==> src/rtl/poly_stream_tx_pkg.sv <==
// Shared types for the FV polynomial stream transmitter: FSM states, coefficient type, counter width.
package fv_pkg;

  localparam int N_DEF  = 16;
  localparam int QW_DEF = 64;

  typedef logic [QW_DEF-1:0] coeff_t;

  typedef enum logic {
    ST_IDLE   = 1'b0,
    ST_STREAM = 1'b1
  } ptx_state_t;

  // Index width for an N-entry buffer; never narrower than one bit.
  function automatic int cnt_w(input int n);
    return (n < 2) ? 1 : $clog2(n);
  endfunction

endpackage

==> src/rtl/poly_stream_tx_if.sv <==
// Coefficient stream bus: data/vld/last flow from the transmitter, rdy flows back from the sink.
// A beat transfers on a rising edge where vld && rdy; once vld is high, data/last stay stable and
// vld stays high until that transfer happens.
interface axis_if #(
  parameter int QW = 64
);
  logic [QW-1:0] data;
  logic          vld;
  logic          last;
  logic          rdy;

  modport master (output data, vld, last, input  rdy);
  modport slave  (input  data, vld, last, output rdy);
  modport out    (output data, vld, last, input  rdy);
  modport in     (input  data, vld, last, output rdy);
endinterface

==> src/rtl/poly_coeff_mem.sv <==
// N x QW coefficient buffer: one synchronous write port, one combinational read port, no reset.
module poly_coeff_mem
  import fv_pkg::*;
#(
  parameter int N  = N_DEF,
  parameter int QW = QW_DEF,
  localparam int AW = cnt_w(N)
) (
  input  logic          clk,
  input  logic          wr_en,
  input  logic [AW-1:0] wr_addr,
  input  logic [QW-1:0] wr_data,
  input  logic [AW-1:0] rd_addr,
  output logic [QW-1:0] rd_data
);

  logic [QW-1:0] mem [N];

  always_ff @(posedge clk) begin
    if (wr_en) mem[wr_addr] <= wr_data;
  end

  assign rd_data = mem[rd_addr];

endmodule

==> src/rtl/poly_stream_tx.sv <==
// Streams one buffered polynomial (N coeffs, QW bits) over axis_if, 1 coeff/clk, coeff 0 first.
// Optional PTX_XSHIFT_EN adds the xshift port: output becomes the poly times x^k mod (x^N+1).
module poly_stream_tx
  import fv_pkg::*;
#(
  parameter int N  = N_DEF,
  parameter int QW = QW_DEF,
  localparam int CW = cnt_w(N)
) (
  input  logic          clk,
  input  logic          s_rst,
  input  logic          wr_en,
  input  logic [CW-1:0] wr_addr,
  input  logic [QW-1:0] wr_data,
  input  logic          start,
`ifdef PTX_XSHIFT_EN
  input  logic [CW-1:0] xshift,
`endif
  output logic          busy,
  output logic          done,
  output logic          wr_err,
  output ptx_state_t    dbg_state,
  axis_if.out           s
);

  ptx_state_t    state;
  logic [CW-1:0] cnt;
  logic [CW-1:0] rd_idx;
  logic [CW-1:0] rd_addr;
  logic [QW-1:0] rd_data;
  logic [QW-1:0] mem_word;
  logic [QW-1:0] beat_data;
  logic          wr_acc;
  logic          beat_acc;

  assign wr_acc    = wr_en && (state == ST_IDLE);
  assign beat_acc  = s.vld && s.rdy;
  assign dbg_state = state;

  // cnt is the index of the beat sitting in the output register; fetch the one after it.
  assign rd_idx = (state == ST_IDLE) ? '0 : cnt + CW'(1);

`ifdef PTX_XSHIFT_EN
  logic [CW-1:0] k_q;
  logic [CW-1:0] shift_k;
  logic          neg;

  assign shift_k   = (state == ST_IDLE) ? xshift : k_q;
  assign rd_addr   = rd_idx - shift_k;
  assign neg       = rd_idx < shift_k;
  assign beat_data = neg ? ({QW{1'b0}} - mem_word) : mem_word;
`else
  assign rd_addr   = rd_idx;
  assign beat_data = mem_word;
`endif

  // A write landing in the same cycle as start must be visible in beat 0.
  assign mem_word = (wr_acc && (wr_addr == rd_addr)) ? wr_data : rd_data;

  poly_coeff_mem #(
    .N  (N),
    .QW (QW)
  ) u_mem (
    .clk     (clk),
    .wr_en   (wr_acc),
    .wr_addr (wr_addr),
    .wr_data (wr_data),
    .rd_addr (rd_addr),
    .rd_data (rd_data)
  );

  always_ff @(posedge clk) begin
    if (s_rst) begin
      state  <= ST_IDLE;
      cnt    <= '0;
      s.vld  <= 1'b0;
      s.last <= 1'b0;
      s.data <= '0;
      busy   <= 1'b0;
      done   <= 1'b0;
      wr_err <= 1'b0;
`ifdef PTX_XSHIFT_EN
      k_q    <= '0;
`endif
    end else begin
      done <= 1'b0;
      if (wr_en && (state == ST_STREAM)) wr_err <= 1'b1;
      case (state)
        ST_IDLE: begin
          if (start) begin
            state  <= ST_STREAM;
            busy   <= 1'b1;
            cnt    <= '0;
            s.vld  <= 1'b1;
            s.last <= 1'b0;
            s.data <= beat_data;
            wr_err <= 1'b0;
`ifdef PTX_XSHIFT_EN
            k_q    <= xshift;
`endif
          end
        end
        ST_STREAM: begin
          // vld is always high here, so "!vld || rdy" collapses to an accepted beat.
          if (beat_acc) begin
            if (s.last) begin
              state  <= ST_IDLE;
              busy   <= 1'b0;
              done   <= 1'b1;
              cnt    <= '0;
              s.vld  <= 1'b0;
              s.last <= 1'b0;
            end else begin
              cnt    <= rd_idx;
              s.data <= beat_data;
              s.last <= (rd_idx == CW'(N - 1));
            end
          end
        end
        default: state <= ST_IDLE;
      endcase
    end
  end

endmodule

==> src/flat_wrapper.sv <==
// flat-port wrapper written by rule: the top's interface ports become plain ports
module poly_stream_tx_flat import fv_pkg::*;
#(
  parameter int N  = N_DEF,
  parameter int QW = QW_DEF,
  localparam int CW = cnt_w(N)
)
  (clk, s_rst, wr_en, wr_addr, wr_data, start, busy, done, wr_err, dbg_state, s_data, s_vld, s_last, s_rdy);
  axis_if #(.QW(QW)) s_i ();
  input  logic clk;
  input  logic s_rst;
  input  logic wr_en;
  input  logic [CW-1:0] wr_addr;
  input  logic [QW-1:0] wr_data;
  input  logic start;
  output logic busy;
  output logic done;
  output logic wr_err;
  output ptx_state_t dbg_state;
  output wire logic [$bits(s_i.data)-1:0] s_data;
  output wire logic [$bits(s_i.vld)-1:0] s_vld;
  output wire logic [$bits(s_i.last)-1:0] s_last;
  input wire logic [$bits(s_i.rdy)-1:0] s_rdy;
  assign s_data = s_i.data;
  assign s_vld = s_i.vld;
  assign s_last = s_i.last;
  assign s_i.rdy = s_rdy;
  poly_stream_tx #(.N(N), .QW(QW)) u_core (.clk(clk), .s_rst(s_rst), .wr_en(wr_en), .wr_addr(wr_addr), .wr_data(wr_data), .start(start), .busy(busy), .done(done), .wr_err(wr_err), .dbg_state(dbg_state), .s(s_i));
endmodule
==> config.mk <==
export PLATFORM = asap7
export DESIGN_NAME = poly_stream_tx_flat
export DESIGN_NICKNAME = d
export VERILOG_FILES = /design/src/rtl/poly_stream_tx_pkg.sv /design/src/rtl/poly_stream_tx_if.sv /design/src/rtl/poly_coeff_mem.sv /design/src/rtl/poly_stream_tx.sv /design/src/flat_wrapper.sv
export SDC_FILE = /design/constraint.sdc
export NUM_CORES = 1
export LEC_CHECK = 0
export BUFFER_PORTS_ARGS = -buffer_cell BUFx2_ASAP7_75t_R
export CORE_ASPECT_RATIO = 0.6
export CORE_UTILIZATION = 59
export CORNER = BC
export CTS_BUF_LIST = BUFx8_ASAP7_75t_R
export DETAILED_ROUTE_END_ITERATION = 16
export GPL_ROUTABILITY_DRIVEN = 0
export GPL_TIMING_DRIVEN = 0
export PLACE_DENSITY = 0.88
export SLEW_MARGIN = 20
export SYNTH_ARGS = -nofsm -noshare
export SYNTH_HDL_FRONTEND = slang
export SYNTH_SLANG_ARGS = --single-unit
==> constraint.sdc <==
# times in ps, capacitances in fF
create_clock -name clk -period 235 [get_ports clk]
set_input_delay 11.75 -clock clk [delete_from_list [all_inputs] [get_ports clk]]
set_output_delay 11.75 -clock clk [all_outputs]
set_load 1 [all_outputs]
==> out/qor.txt <==
outcome: complete, but fails checks
failing checks: setup timing
Final ANT Viol Nets: 0
Die Width: 47.0 um
Buffers on Ports: 139
htree depth: 3
register area: 320 um2
Die Y: 29.0 um
vias: 57.3k
minimum clock period: 245 ps
Max Clock Skew: 7.36 ps
Routed WL: 21.0 mm
Initial Utilization: 59.7%
Root Buffer: BUFx8
CP arrival: 317 ps
critical path class: reg -> reg
FF-to-FF path depth: 9
grt ovf: 0
# setup viols final: 112
crit-path max cell delay: 45 ps
synth unique cells: 32
global-route wire length before repair: 29.5 mm
worst slew pin tran: 67.4 ps
Nets: 6094
Yosys top cell area share: 44.6%
CP max FO: 10
via count of the first global-routing pass: 48.4k
n_diodes: 0
worst hold path stage count: 6
Via density: 9.03
Clock Pin Slew Worst Setup and Hold Paths: 14 ps
worst hold path type: in -> reg
# rows: 99
Synth area leaders: DFFHQNx1 45%, AO21x1 16%, NOR2x1 14%
DR DRC count: 0
PnR worst setup slack: -10.4 ps
final core utilization: 66.6%
HPWL after DPL: 14.7 mm
Synth Cell Area: 716 um2
commonest cells after routing, fill and taps aside: 1295 x AO21x1, 1158 x NOR2x1, 1095 x DFFHQNx1
filler instances: 5410
Yosys Warn Count: 1
max-cap viol count: 0
crit path launch type: register
CP required: 306 ps
Area Growth Syn to Fin: 11.6%
CTS tree: built
layout cell share with drive strength beyond 1: 27.9%
Worst VDD drop: 8.59 mV
placed instance area: 734 um2
DIE AREA: 1360 um2
Final Hold Vio Count: 0
Total Routing Usage GR: 17.6%
relative slew slack: 78.9%
pwr dens: 28400 nW/um2
cells after synthesis: 5407
register area share after synthesis: 44.6%
worst r2r dst: u_core.s.data[18]
Synth Register Bits: 1097
most common cell after layout, fill and taps aside: AO21x1
Slew Limit Fails: 0
Hold Path Origin: wr_data[60]
core area: 1200 um2
Ports: 143
CTS Buf Count: 109
Leakage: 0.490 uW
Crit path top cell by count: BUFx6f
wire per inst: 3.31 um
hold slack: 3.89 ps
worst skew pair latency: 82 ps
critical path cell sequence: BUFx6f > BUFx6f > BUFx6f > BUFx2 > AND3x1 > AO21x1 > OA211x2 > AOI211x1 > AO21x2
largest net degree at the start of global routing: 14
Reg2Reg Setup Slack: -10 ps
Final Instance Area: 800 um2
Crit-path slowest cell: DFFHQNx2
CP endpoint kind: register
Mapped Nets: 5480
syn_area_per_cell: 0.133 um2
final setup TNS: -436 ps
RSZ-0062 raised after global routing: true
clk buf depth: 3
final period utilization: 104%
Synth area leader: DFFHQNx1
clk sink count: 1097
fmax: 4080 MHz
FF-to-FF Start: u_core.cnt[0]
drt first pass iters: 5
area of the multi-input gates: 351 um2
end of the worst hold path: u_core.u_mem.mem[15][60]
Initial DRC Count: 1704
-- report_power, final --
part	switching (uW)	internal [uW]
sequential	1370	10200
combinational	2320	3540
clock	2510	2760
total	6210	16500
-- worst max-delay path, delay by kind of cell (launching register included) --
family / cells / cell delay, ps
buf+inv: 4 / 87
compound gates: 4 / 73
flops: 1 / 45
simple gates: 1 / 18
-- cell usage after synthesis, drive strengths merged --
cell type	instances
AND2	70
AND3	398
AND4	6
AO21	1343
AO221	192
AO32	64
AOI21	2
AOI211	64
BUF	581
DFFHQN	1097
INV	79
NAND2	5
NOR2	1160
NOR3	1
OA21	75
OA211	193
OA22	65
OAI21	1
OAI22	1
OR2	2
OR3	3
OR4	2
OR5	1
XNOR2	1
XOR2	1
-- what timing repair did --
action	4_1_cts	5_1_grt
pin swaps	14	24
gates resized for setup	207	221
setup buffers	20	13
hold buffers	315	0
gates cloned	4	14
endpoints found under the setup margin	469	341
hold endpoints to repair	1095	0
-- how the worst max path moves through the flow --
| stage | from | endpoint | depth (start not counted) |
|---|---|---|---|
| 5_1_grt | u_core.cnt[0] | u_core.s.data[30] | 8 |
| 2_1_floorplan | u_core.cnt[0] | u_core.s.data[0] | 7 |
| 3_3_place_gp | u_core.dbg_state | u_core.s.data[30] | 8 |
| 3_5_place_dp | u_core.dbg_state | u_core.s.data[30] | 8 |
| 6_report | u_core.cnt[0] | u_core.s.data[18] | 9 |
| 4_1_cts | u_core.cnt[0] | u_core.s.data[30] | 7 |
-- kinds of logic (layout without fill, tap and decap cells) --
family	after synthesis	count (layout)	share of synthesized area, %
flip-flops	1097	1097	44.6
AND/OR/NAND/NOR	1648	1651	20.2
AO/OA/AOI/OAI	2000	2000	28.6
XOR/XNOR	2	2	0.0448
buffers and inverters	660	1348	6.53
-- routing by layer --
metal / vias up / part of all wire [%] / wire (um) / track usage, %
M1: 20100 / - / - / -
M2: 29700 / 32 / 6620 / 42.9
M3: 6799 / 41 / 8540 / 30.3
M4: 651 / 25 / 5210 / 11.1
M5: 52 / 2.5 / 534 / 2.90
M6: 2 / 0.30 / 63 / 0.00446
M7: - / 0.062 / 13 / 0.0948
-- area by class of cell --
cell class                 instances  area share, %
timing repair buffer             502           4.83
inverter                          79          0.434
clock inverter                    46          0.279
tap                              248          0.905
buffer                           579           6.56
multi-input combinational       3653           43.9
sequential                      1097           40.0
clock buffer                     142           3.11
-- metrics by stage --
stage,power (uW),setup WS [ps],std cells
after floorplan,16500,20.8,5407
after global routing,23100,-10.2,6346
final,22700,-10.4,6346
after detailed placement,17200,-53.8,5794
after CTS,22500,-1.41,6319
after global placement,17100,-53.7,5794
-- state kept, by name, indices dropped and copies added, names as in the netlist --
register	flops
u_core.cnt	4
u_core.dbg_state	1
u_core.done	1
u_core.s.data	64
u_core.s.last	1
u_core.s.vld	1
u_core.u_mem.mem	1024
u_core.wr_err	1
(Power assumes the default switching activity.)
